## config.mk

```make
export PLATFORM = asap7
export DESIGN_NAME = stream_delta_decoder
export DESIGN_NICKNAME = d
export VERILOG_FILES = /design/src/rtl/stream_delta_decoder.sv
export SDC_FILE = /design/constraint.sdc
export NUM_CORES = 1
export LEC_CHECK = 0
export BUFFER_PORTS_ARGS = -buffer_cell BUFx4_ASAP7_75t_R
export CORE_MARGIN = 1
export CORE_UTILIZATION = 62
export CORNER = TC
export CTS_BUF_LIST = BUFx2_ASAP7_75t_R
export CTS_CLUSTER_SIZE = 28
export DETAILED_ROUTE_END_ITERATION = 7
export GPL_ROUTABILITY_DRIVEN = 0
export PLACE_DENSITY = 0.83
export RECOVER_POWER = 25
export SLEW_MARGIN = 20
export SYNTH_ARGS = -nofsm -noshare
export SYNTH_HDL_FRONTEND = slang
export SYNTH_SLANG_ARGS = --single-unit
```

## constraint.sdc

```tcl
# times in ps, capacitances in fF
create_clock -name clk -period 410 [get_ports clk]
set_input_delay 61.5 -clock clk [delete_from_list [all_inputs] [get_ports clk]]
set_output_delay 61.5 -clock clk [all_outputs]
set_load 1 [all_outputs]
```

## src/rtl/stream_delta_decoder.sv

```systemverilog
// ============================================================================
// Module   : stream_delta_decoder
// Purpose  : Inverse of the running-sum stream kernel. Each accepted 32-bit
//            cumulative-sum word x is turned into x - prev (modulo 2^W) and
//            pushed into a 2-entry output buffer that decouples the input and
//            output handshakes (no combinational path s1o_rdy -> s1i_rdy).
// Options  : define STREAM_DELTA_WORDCOUNT_EN to add the 32-bit word_count
//            output counting output transfers.
// Revision : 1.0 - initial release
// ============================================================================
`default_nettype none

module stream_delta_decoder #(
  parameter int W = 32
) (
  input  logic         clk,
  input  logic         rst,
  input  logic         s1i_valid,
  output logic         s1i_rdy,
  input  logic [W-1:0] s1i_data,
  output logic         s1o_valid,
  input  logic         s1o_rdy,
  output logic [W-1:0] s1o_data
`ifdef STREAM_DELTA_WORDCOUNT_EN
  ,
  output logic [31:0]  word_count
`endif
);

  // Predecessor word, buffer entries (head is the one presented downstream)
  // and buffer occupancy in {0,1,2}.
  logic [W-1:0] prev_q, prev_d;
  logic [W-1:0] head_q, head_d;
  logic [W-1:0] tail_q, tail_d;
  logic [1:0]   cnt_q,  cnt_d;

  logic         push;
  logic         pop;
  logic [W-1:0] delta;

  // Handshake outputs come from registered occupancy only; rst gates the
  // input ready so nothing is accepted while the block is being cleared.
  assign s1i_rdy   = (cnt_q != 2'd2) && !rst;
  assign s1o_valid = (cnt_q != 2'd0);
  assign s1o_data  = head_q;

  assign push  = s1i_valid && s1i_rdy;
  assign pop   = s1o_valid && s1o_rdy;
  assign delta = s1i_data - prev_q;

  // Next-state for predecessor, buffer entries and occupancy.
  always_comb begin
    prev_d = prev_q;
    head_d = head_q;
    tail_d = tail_q;
    cnt_d  = cnt_q;

    if (push) begin
      prev_d = s1i_data;
    end

    case ({push, pop})
      2'b10: begin
        // Push only: new word lands in the first free slot.
        cnt_d = cnt_q + 2'd1;
        if (cnt_q == 2'd0) begin
          head_d = delta;
        end else begin
          tail_d = delta;
        end
      end
      2'b01: begin
        // Pop only: surviving entry (if any) moves to the head.
        cnt_d  = cnt_q - 2'd1;
        head_d = tail_q;
      end
      2'b11: begin
        // Push and pop: occupancy unchanged, new word goes behind the
        // surviving entry (or becomes head when the buffer held one word).
        if (cnt_q == 2'd1) begin
          head_d = delta;
        end else begin
          head_d = tail_q;
          tail_d = delta;
        end
      end
      default: begin
      end
    endcase
  end

  // State registers with synchronous reset; reset discards buffered words.
  always_ff @(posedge clk) begin
    if (rst) begin
      prev_q <= '0;
      head_q <= '0;
      tail_q <= '0;
      cnt_q  <= 2'd0;
    end else begin
      prev_q <= prev_d;
      head_q <= head_d;
      tail_q <= tail_d;
      cnt_q  <= cnt_d;
    end
  end

`ifdef STREAM_DELTA_WORDCOUNT_EN
  logic [31:0] wcnt_q, wcnt_d;

  // Output-transfer counter, wraps naturally at 2^32.
  always_comb begin
    wcnt_d = wcnt_q + {31'd0, pop};
  end

  // Counter register, cleared by reset.
  always_ff @(posedge clk) begin
    if (rst) begin
      wcnt_q <= 32'd0;
    end else begin
      wcnt_q <= wcnt_d;
    end
  end

  assign word_count = wcnt_q;
`endif

endmodule

`default_nettype wire

```

==> flow_summary.rst, run 1 <==
.. list-table::
   :header-rows: 1

   * - Metric
     - Value
   * - Result of the run
     - completed
   * - Internal power contribution
     - between 0.5 and 0.6 mW
   * - Unrepaired setup endpoints after global routing
     - false
   * - Die Span Y
     - 14.88 um
   * - Number of setup buffers added after CTS
     - 0
   * - Top-level I/O count
     - 70
   * - Part of the power in registers
     - 0.423
   * - Crit Path Max Fanout
     - 7
   * - Slowest library cell on the worst path
     - DFFHQNx1
   * - Portion of the clock cycle consumed by the worst path in the final layout
     - 0.9078
   * - Detailed placement HPWL
     - 1.561 mm
   * - Core ar.
     - 162.4 um^2
   * - Capturing element of the worst setup path
     - s1o_data[27]
   * - Post-synthesis cell type count
     - slightly above 50
   * - Leakage power figure
     - 96.17 nW
   * - Reg-to-reg critical path startpoint
     - prev_q[4]
   * - Post-DR vias/cell
     - 7.861
   * - Largest stage delay on the critical path
     - 78 ps
   * - Avg Cell Area, Syn
     - 0.1262 um^2
   * - Worst hold path class
     - in2reg
   * - Fraction of final layout cells with drive strength greater than 1
     - 0.4106
   * - RR Endpoint
     - s1o_data[27]
   * - Mapped Nets
     - 852
   * - Pre-CTS setup slack
     - ~33 ps
   * - Count of placed standard cells in the final layout, fillers left out
     - 966
   * - Antenna viol nets, final
     - 0
   * - Worst vdd rail ir drop
     - 2.184 mV
   * - Worst Setup Start Kind
     - flop
   * - Pre-Repair DR Iteration Count
     - 4
   * - Cells after synthesis
     - between 800 and 900
   * - Starting density of the core
     - 0.6331
   * - Routed WL per cell
     - 2.101 um
   * - Final min period
     - 372.2 ps
   * - Data required, critical path
     - 472 ps
   * - Chain of cells forming the critical path
     - XOR2x1 > AND4x1 > AO221x1 > AO211x2 > AO221x2 > AND3x1 > OA31x2
   * - Slew Limit Headroom
     - 0.4546
   * - Count of buffers inserted at the top-level ports
     - between 60 and 70
   * - Inserted Diodes
     - 0
   * - Slew of the pin with the lowest slew margin
     - 174.5 ps
   * - Register-to-Register Setup Slack
     - 38 ps
   * - Global route total overflow
     - 0
   * - Critical path endpoint category
     - flop
   * - Post-synthesis cell type with the largest combined area
     - DFFHQNx1
   * - Number of inserted filler cells in the final layout
     - 864
   * - Kind of critical path
     - reg2reg
   * - Commonest cells after routing, fill and taps aside
     - 98 x DFFHQNx1, 85 x INVx1, 80 x AO21x1
   * - Layout overhead on the synthesized area
     - 8.976%
   * - Max-cap violations
     - 0
   * - Worst clock skew
     - ~11 ps
   * - TritonCTS clock tree
     - done
   * - Clk pwr share
     - 0.177
   * - Proportion of synthesized chip area in sequential cells
     - 0.2779
   * - Iteration-0 DRC Markers
     - 193
   * - Post-Route WL
     - slightly above 2 mm
   * - Power density over the cells
     - 7089 mW/mm^2
   * - Later-pin clock latency in the skew report
     - 77 ps
   * - Final Worst Setup Slack
     - 37.80 ps
   * - Launching instance or port of the critical path
     - prev_q[4]
   * - Longest Clk Path Bufs
     - 2
   * - Number of rows in the core area
     - 47
   * - Combinational fraction of design power
     - 0.400
   * - Most common cell after layout, fill and taps aside
     - DFFHQNx1
   * - Area share of the largest cell type after synthesis
     - 0.2779
   * - Number of cells after detailed placement
     - 950
   * - Total clock buffers created by CTS
     - 9
   * - Utilization of the core after routing
     - 0.6899
   * - Post-synthesis register bit count
     - 98
   * - Overall die width
     - 14.88 um
   * - CTS hold repair buffers
     - 0
   * - Largest net degree at the start of global routing
     - 58
   * - Dominant register cell in the synthesized netlist
     - DFFHQNx1
   * - Via count of the routed design
     - 7594
   * - Power Total
     - 0.7943 mW
   * - Fmax
     - ~2700 MHz
   * - Global-route wire length before repair
     - 3.278 mm
   * - Cts repair resizes
     - 0
   * - Area of the die
     - 221.3 um^2
   * - TritonCTS sink count
     - 98
   * - Final count of negative-setup-slack endpoints
     - 0
   * - Fraction of registers with async set/reset
     - 0
   * - Hold Violations, Final
     - 0
   * - Mapped Area
     - 102.8 um^2
   * - Depth of the CTS H-tree
     - 3
   * - Vias in the first global route
     - approximately 7k
   * - Worst Path Arrival
     - 435 ps
   * - Clock-pin slew reported for the worst setup and hold paths after clock tree synthesis
     - between 50 and 60 ps
   * - Switching pwr
     - 0.2824 mW
   * - Clk root buf
     - BUFx2
   * - Number of warnings printed during yosys synthesis
     - 1
   * - DRC
     - 0
   * - All-Layer GR Usage
     - 0.1102
   * - Post-layout net count
     - 904
   * - Largest cells by area after synthesis
     - DFFHQNx1 28%, OA211x2 6.9%, AO21x1 6.8%
   * - Share of total power consumed by net switching
     - 0.3555
   * - Number of max-slew violations in the final report
     - 0
   * - Cell count of the worst reg-to-reg path
     - 7
   * - Final-layout setup total negative slack
     - 0 ps
[how the worst min path moves through the flow]
| stage | cells past startpoint | to | startpoint |
|---|---|---|---|
| after CTS | 2 | prev_q[7] | s1i_data[7] |
| final | 2 | prev_q[31] | s1i_data[31] |
| after detailed placement | 1 | s1o_data[4] | s1o_data[4] |
| after floorplan | 1 | s1o_data[4] | s1o_data[4] |
| after global placement | 1 | s1o_data[2] | s1o_data[2] |
| after global routing | 2 | prev_q[31] | s1i_data[31] |
[flip-flops by register name, indices dropped and copies added, names as in the netlist]
name / count
cnt_q: 2
prev_q: 32
s1o_data: 32
tail_q: 32
[cell families after synthesis]
group / Yosys count / share of synthesized area
AOI/OAI and AO/OA: 274 / 0.3195
and+or+nand+nor: 243 / 0.2208
buffers and inverters: 129 / 0.07232
DFF: 98 / 0.2779
xor gates and xnor gates: 60 / 0.09472
adders and majority gates: 11 / 0.01475
[through the flow]
stage                     hold WS [ps]  cell area [um^2]
after floorplan                  56.38             102.8
after global placement           58.14             110.3
after detailed placement         58.13             110.3
after CTS                        7.630             112.1
after global routing            0.8032             112.0
final                            8.073             112.0
[layout make-up]
cell class	instances	area, um^2	share of cell area
multi-input cells	588	66.81	0.5962
flip-flops and latches	98	28.58	0.2550
repair buffers	84	8.398	0.07495
inverters	86	3.791	0.03383
well taps	94	2.741	0.02446
clock inverters	6	1.006	0.008979
clock buffers	10	0.7290	0.006506
[metal layers]
layer | global-route usage | routed length (um) | share of wire
M3 | 0.2088 | 967 | 0.48
M4 | 0.02873 | 220 | 0.11
M7 | 0 | 0 | 0
M5 | 0.02587 | 49 | 0.024
M6 | 0 | 0 | 0
M2 | 0.2727 | 792 | 0.39
[worst max-delay path: cells and delay by family (launching register included)]
kind | cells | cell delay [ps]
xor+xnor | 1 | 40
simple gates | 2 | 64
compound gates | 4 | 174
flops | 1 | 78
[cells in the mapped netlist (3+ instances only)]
cell,instances
OAI21x1,10
NAND2x1,53
AO33x2,3
AO22x1,8
OAI22x1,6
NOR3x1,5
AND4x1,17
AND3x1,25
NOR2x1,10
AO32x1,5
MAJx2,10
XOR2x2,32
OR2x2,22
BUFx2,32
AOI211x1,9
OR3x1,43
AOI22x1,5
OA211x2,61
OA21x2,26
AOI21x1,25
BUFx6f,5
NAND3x1,5
OR5x1,3
AO211x2,5
BUFx3,4
AND2x2,51
INVx1,85
AO221x1,9
XOR2x1,6
AO21x1,80
OA31x2,12
DFFHQNx1,98
XNOR2x2,20
[power groups by stage]
stage / clock network [mW] / registers [mW] / logic (mW)
2_1_floorplan: 0 / 0.345 / 0.259
3_3_place_gp: 0 / 0.348 / 0.312
3_5_place_dp: 0 / 0.349 / 0.316
4_1_cts: 0.141 / 0.336 / 0.317
5_1_grt: 0.150 / 0.338 / 0.330
6_report: 0.141 / 0.336 / 0.318
Note: power is estimated with default switching activity, not from simulation.
==> run 2, diff against run 1 <==
Settings changed: GPL_TIMING_DRIVEN set to 0.
==> run 2 against run 1 <==
Sequential cell count did not move. Clock skew fell by 2.5 ps. Routed wire length rose by 7.9%. Clock power barely moved. Sequential power barely moved. Critical path type unchanged. Highest routed layer unchanged.
==> flow_summary.rst, run 2 (same netlist as run 1, synthesis figures left out) <==
.. list-table::
   :header-rows: 1

   * - Metric
     - Value
   * - Post-Route WL
     - 2.191 mm (+7.9%)
   * - Longest Clk Path Bufs
     - 2 (unchanged)
   * - Gr busiest metal
     - M2
   * - Clk root buf
     - BUFx2
   * - Worst Setup Start Kind
     - flop
   * - Power density over the cells
     - 7048 mW/mm^2 (-0.59%)
   * - Crit Path Max Fanout
     - 6 (-1)
   * - Later-pin clock latency in the skew report
     - 74 ps (-3 ps)
   * - TritonCTS sink count
     - 98 (unchanged)
   * - All-Layer GR Usage
     - 0.1173 (+0.007043)
   * - M4 capacity usage during global routing
     - 0.02503 (-0.003702)
   * - Portion of the clock cycle consumed by the worst path in the final layout
     - 0.9198 (+0.01203)
   * - Number of rows in the core area
     - 47 (unchanged)
   * - Largest net degree at the start of global routing
     - 17 (-71%)
   * - Largest stage delay on the critical path
     - 77 ps (about the same)
   * - Fmax
     - 2652 MHz (-1.3%)
   * - Kind of critical path
     - reg2reg
   * - Slew of the pin with the lowest slew margin
     - 94.00 ps (-80.52 ps)
   * - Layout overhead on the synthesized area
     - 10.37%
   * - Antenna viol nets, final
     - 0 (unchanged)
   * - Post-layout net count
     - 929 (+2.8%)
   * - Slowest library cell on the worst path
     - DFFHQNx1
   * - Final min period
     - 377.1 ps (+4.933 ps)
   * - Depth of the CTS H-tree
     - 3 (unchanged)
   * - Final-layout setup total negative slack
     - 0 ps (unchanged)
   * - Critical path endpoint category
     - flop
   * - Fraction of final layout cells with drive strength greater than 1
     - 0.4270 (+0.01643)
   * - GRT M3 Usage
     - 0.2357 (+0.02685)
   * - Pre-Repair DR Iteration Count
     - 4 (unchanged)
   * - CTS hold repair buffers
     - 0 (unchanged)
   * - Final count of negative-setup-slack endpoints
     - 0 (unchanged)
   * - Global routing M2 resource utilization
     - 0.2793 (+0.006523)
   * - Chain of cells forming the critical path
     - NOR2x1 > FAx1 > MAJx2 > MAJx2 > AO211x2 > AO31x2 > AO21x2 > XOR2x1 > OA211x2
   * - Iteration-0 DRC Markers
     - 169 (-12%)
   * - DRC
     - 0 (unchanged)
   * - Area of the die
     - 221.3 um^2 (unchanged)
   * - Slew Limit Headroom
     - 0.7062 (+0.2516)
   * - Worst clock skew
     - 8.093 ps (-2.532 ps)
   * - Worst vdd rail ir drop
     - 2.538 mV (+16%)
   * - Pre-CTS setup slack
     - 23.09 ps (-9.544 ps)
   * - Die Span Y
     - 14.88 um (unchanged)
   * - Routed WL per cell
     - 2.211 um (+5.2%)
   * - Via count of the routed design
     - 7723 (+1.7%)
   * - Commonest cells after routing, fill and taps aside
     - 98 x DFFHQNx1, 85 x INVx1, 80 x AO21x1
   * - Hold Violations, Final
     - 0 (unchanged)
   * - Starting density of the core
     - 0.6331 (unchanged)
   * - Overall die width
     - 14.88 um (unchanged)
   * - Register-to-Register Setup Slack
     - 33 ps (-5 ps)
   * - Detailed placement HPWL
     - 1.725 mm (+11%)
   * - Number of inserted filler cells in the final layout
     - 852 (-1.4%)
   * - Final Worst Setup Slack
     - 32.86 ps (-4.933 ps)
   * - Top-level I/O count
     - 70 (unchanged)
   * - Post-DR vias/cell
     - 7.793 (-0.87%)
   * - WL M2
     - 809 um (+2.1%)
   * - Final std cell area, no fill
     - 113.5 um^2 (+1.3%)
   * - TritonCTS clock tree
     - done
   * - Number of setup buffers added after CTS
     - 0 (unchanged)
   * - Worst Path Arrival
     - 439 ps (+5 ps)
   * - Leakage power figure
     - 98.29 nW (+2.2%)
   * - Most frequent CP cell
     - MAJx2
   * - Power Total
     - 0.7998 mW (+0.68%)
   * - M4 routed wirelength
     - 267 um (+21%)
   * - Data required, critical path
     - 472 ps (about the same)
   * - Core ar.
     - 162.4 um^2 (unchanged)
   * - Area of combinational cells with multiple inputs
     - 66.81 um^2 (unchanged)
   * - Cts repair resizes
     - 0 (unchanged)
   * - Area post-placement
     - 112.3 um^2 (+1.8%)
   * - Count of buffers inserted at the top-level ports
     - 66 (-4.3%)
   * - Total area of sequential cells
     - 28.58 um^2 (unchanged)
   * - Global-route wire length before repair
     - 3.422 mm (+4.4%)
   * - Result of the run
     - completed
   * - Unrepaired setup endpoints after global routing
     - false
   * - Clock-pin slew reported for the worst setup and hold paths after clock tree synthesis
     - 52 ps (about the same)
   * - Number of max-slew violations in the final report
     - 0 (unchanged)
   * - Global route total overflow
     - 0 (unchanged)
   * - Vias in the first global route
     - 7130 (+3.2%)
   * - M3 wire len
     - 1.067 mm (+10%)
   * - Total clock buffers created by CTS
     - 9 (unchanged)
   * - Inserted Diodes
     - 0 (unchanged)
   * - Max-cap violations
     - 0 (unchanged)
   * - Most common cell after layout, fill and taps aside
     - DFFHQNx1
   * - Worst hold path class
     - in2reg
run 2: cell types whose count changed in the layout (fill, tap and decap cells not counted):
| cell | change |
|---|---|
| BUFx2 | +32 |
| BUFx3 | -9 |
| BUFx4 | -3 |
| BUFx4f | +2 |
| BUFx6f | +3 |
| CKINVDCx5p33 | -2 |
| INVx2 | +2 |
| INVx4 | -1 |
| INVx5 | -1 |
| INVx6 | +2 |
run 2: worst paths after layout:
check                     from      endpoint  depth (start not counted)
setup / recovery     prev_q[0]  s1o_data[20]                          9
hold / removal    s1i_data[23]    prev_q[23]                          2
setup reg to reg     prev_q[0]  s1o_data[20]                          9
hold reg to reg    s1o_data[0]   s1o_data[0]                          1
run 2: where the power goes:
| part | leakage [nW] | internal, mW | switching, mW |
|---|---|---|---|
| combinational | 75.1 | 0.167 | 0.160 |
| sequential | 21.9 | 0.315 | 0.0191 |
| clock | 1.30 | 0.0321 | 0.106 |
run 2: cell type report:
cell class,count,area share
clock buffer,10,0.006424
clock inverter,6,0.004625
timing repair buffer,66,0.05936
sequential,98,0.2518
inverter,86,0.03341
buffer,43,0.03148
multi-input combinational,588,0.5887
tap,94,0.02416
run 2: critical path, delay by kind of cell, from the launching register on:
family	cells	cell delay, ps
DFF	1	77
xor gates and xnor gates	1	27
AOI/OAI and AO/OA	4	137
and+or+nand+nor	1	22
adders and majority gates	3	100
run 2: layer usage:
| metal | vias to the layer above | share of wire |
|---|---|---|
| M5 | 0 | 0.021 |
| M1 | 3037 | - |
| M3 | 490 | 0.49 |
| M2 | 4151 | 0.37 |
| M4 | 45 | 0.12 |
| M7 | - | 0 |
| M6 | 0 | 0 |
run 2: per-stage QoR:
step / cells / hold slack (ps) / utilization
final: 991 / 6.621 / 0.6987
after global routing: 991 / 1.461 / 0.6987
after CTS: 991 / 3.830 / 0.6992
after detailed placement: 975 / 58.53 / 0.6914
after global placement: 975 / 58.17 / 0.6914
after floorplan: 815 / 56.38 / -
==> run 3, diff against run 2 <==
Settings changed: CORE_ASPECT_RATIO set to 1.75.
==> run 3 against run 2 <==
Maximum frequency up 0.70%. Critical path type unchanged. Non-clock buffer count unchanged. Via count is 0.36% lower. Sequential power is essentially flat.
==> flow_summary.rst, run 3 (same netlist as run 1, synthesis figures left out) <==
.. list-table::
   :header-rows: 1

   * - Metric
     - Value
   * - TritonCTS clock tree
     - done
   * - Switching pwr
     - 0.2868 mW (+0.48%)
   * - Post-layout net count
     - 929 (unchanged)
   * - M3 wire len
     - 1.251 mm (+17%)
   * - Crit Path Max Fanout
     - 6 (unchanged)
   * - Number of rows in the core area
     - 62 (+32%)
   * - Combinational fraction of design power
     - 0.407 (-0.003)
   * - Vias in the first global route
     - 7445 (+4.4%)
   * - Data required, critical path
     - 473 ps (about the same)
   * - Pre-Repair DR Iteration Count
     - 6 (+2)
   * - Leakage power figure
     - 98.44 nW (+0.15%)
   * - Sum of buffers and inverters on the critical path
     - 0 (unchanged)
   * - Worst hold path class
     - in2reg
   * - Slew of the pin with the lowest slew margin
     - 93.05 ps (-0.9550 ps)
   * - Utilization of the core after routing
     - 0.7099 (+0.01123)
   * - Final-layout setup total negative slack
     - 0 ps (unchanged)
   * - Largest net degree at the start of global routing
     - 18 (+1)
   * - Core ar.
     - 161.8 um^2 (-0.37%)
   * - Fmax
     - 2670 MHz (+0.70%)
   * - Detailed placement HPWL
     - 1.789 mm (+3.7%)
   * - Hold Violations, Final
     - 0 (unchanged)
   * - Longest Clk Path Bufs
     - 2 (unchanged)
   * - Area of the die
     - 223.4 um^2 (+0.92%)
   * - Die Span Y
     - 19.04 um (+28%)
   * - Share of total power consumed by net switching
     - 0.3569 (about the same)
   * - TritonCTS sink count
     - 98 (unchanged)
   * - Worst Setup Start Kind
     - flop
   * - Final min period
     - 374.5 ps (-2.627 ps)
   * - Worst Path Arrival
     - 438 ps (-2 ps)
   * - Number of setup buffers added after CTS
     - 0 (unchanged)
   * - Chain of cells forming the critical path
     - NOR2x1 > FAx1 > MAJx2 > MAJx2 > AO211x2 > AO31x2 > AO21x2 > XOR2x1 > OA211x2
   * - Category of cells accounting for the largest share of critical-path delay
     - compound AO/OA/AOI/OAI gates
   * - Most frequent CP cell
     - MAJx2
   * - Overall die width
     - 11.73 um (-21%)
   * - Number of inserted filler cells in the final layout
     - 890 (+4.5%)
   * - Global-route wire length before repair
     - 3.525 mm (+3.0%)
   * - Later-pin clock latency in the skew report
     - 75 ps (about the same)
   * - Clk pwr share
     - 0.178 (+0.005)
   * - Slowest library cell on the worst path
     - DFFHQNx1
   * - Slew Limit Headroom
     - 0.7092 (+0.002985)
   * - Commonest cells after routing, fill and taps aside
     - 98 x DFFHQNx1, 85 x INVx1, 80 x AO21x1
   * - Max-cap violations
     - 0 (unchanged)
   * - Kind of critical path
     - reg2reg
   * - Post-DR vias/cell
     - 7.537 (-3.3%)
   * - Cts repair resizes
     - 0 (unchanged)
   * - Part of the power in registers
     - 0.416 (-0.002)
   * - Fraction of final layout cells with drive strength greater than 1
     - 0.4270 (unchanged)
   * - WL M2
     - 712 um (-12%)
   * - Via count of the routed design
     - 7695 (-0.36%)
   * - Antenna viol nets, final
     - 0 (unchanged)
   * - Power density over the cells
     - 6996 mW/mm^2 (-0.73%)
   * - Starting density of the core
     - 0.6354 (+0.002340)
   * - Number of max-slew violations in the final report
     - 0 (unchanged)
   * - Iteration-0 DRC Markers
     - 236 (+40%)
   * - Global route total overflow
     - 0 (unchanged)
   * - Power Total
     - 0.8037 mW (+0.49%)
   * - Portion of the clock cycle consumed by the worst path in the final layout
     - 0.9134 (-0.006408)
   * - Clk root buf
     - BUFx2
   * - Critical path endpoint category
     - flop
   * - Largest stage delay on the critical path
     - 75 ps (-2 ps)
   * - Count of buffers inserted at the top-level ports
     - 66 (unchanged)
   * - Worst vdd rail ir drop
     - 3.090 mV (+22%)
   * - Depth of the CTS H-tree
     - 3 (unchanged)
   * - Inserted Diodes
     - 0 (unchanged)
   * - Clock-pin slew reported for the worst setup and hold paths after clock tree synthesis
     - 52 ps (about the same)
   * - Layout overhead on the synthesized area
     - 11.73%
   * - All-Layer GR Usage
     - 0.1214 (+0.004104)
   * - CTS hold repair buffers
     - 0 (unchanged)
   * - Total clock buffers created by CTS
     - 9 (unchanged)
   * - Unrepaired setup endpoints after global routing
     - false
   * - Top-level I/O count
     - 70 (unchanged)
   * - Result of the run
     - completed
   * - Post-Route WL
     - 2.224 mm (+1.5%)
   * - M4 routed wirelength
     - 173 um (-35%)
   * - Internal power contribution
     - 0.5168 mW (+0.50%)
   * - DRC
     - 0 (unchanged)
   * - Routed WL per cell
     - 2.178 um (-1.5%)
   * - Final count of negative-setup-slack endpoints
     - 0 (unchanged)
   * - Most common cell after layout, fill and taps aside
     - DFFHQNx1
   * - Worst clock skew
     - 8.305 ps (+0.2112 ps)
[run 3: cell type report]
type                    count  area, um^2  share of cell area
plain buffers              43       3.572             0.03110
clock buffers              10      0.7290            0.006346
clock inverters             6       1.050            0.009138
inverters                  86       3.791             0.03300
multi-input cells         588       66.81              0.5815
flip-flops and latches     98       28.58              0.2488
well taps                 124       3.616             0.03148
repair buffers             66       6.736             0.05864
[run 3: power groups by stage]
| stage | registers, mW | logic (mW) | clock network, mW |
|---|---|---|---|
| floorplan | 0.345 | 0.259 | 0 |
| global placement | 0.346 | 0.321 | 0 |
| detailed placement | 0.347 | 0.325 | 0 |
| CTS | 0.334 | 0.326 | 0.144 |
| global route | 0.336 | 0.340 | 0.151 |
| finish | 0.334 | 0.327 | 0.143 |
[run 3: metal layers]
metal	GRT usage	vias up	part of all wire
M4	0.02063	72	0.078
M5	0.03803	0	0.038
M6	0	0	0
M7	0	-	0
M2	0.2399	4164	0.32
M3	0.2828	424	0.56
M1	-	3035	-
[run 3: path summary, 6_finish.rpt]
path	from	slack [ps]	depth (start not counted)	endpoint
max	prev_q[0]	35	9	s1o_data[20]
min reg2reg	s1o_data[4]	57	1	s1o_data[4]
min	s1i_data[23]	6	2	prev_q[23]
max reg2reg	prev_q[0]	35	9	s1o_data[20]
[run 3: metrics by stage]
| stage | area [um^2] | setup WS (ps) | hold slack (ps) | std cells |
|---|---|---|---|---|
| final | 114.9 | 35.49 | 6.159 | 1021 |
| after global routing | 114.9 | 22.36 | 0.5718 | 1021 |
| after CTS | 114.9 | 33.65 | 3.927 | 1021 |
| after detailed placement | 113.2 | 26.54 | 57.97 | 1005 |
| after global placement | 113.2 | 28.71 | 58.16 | 1005 |
| after floorplan | 102.8 | 66.77 | 56.38 | 815 |
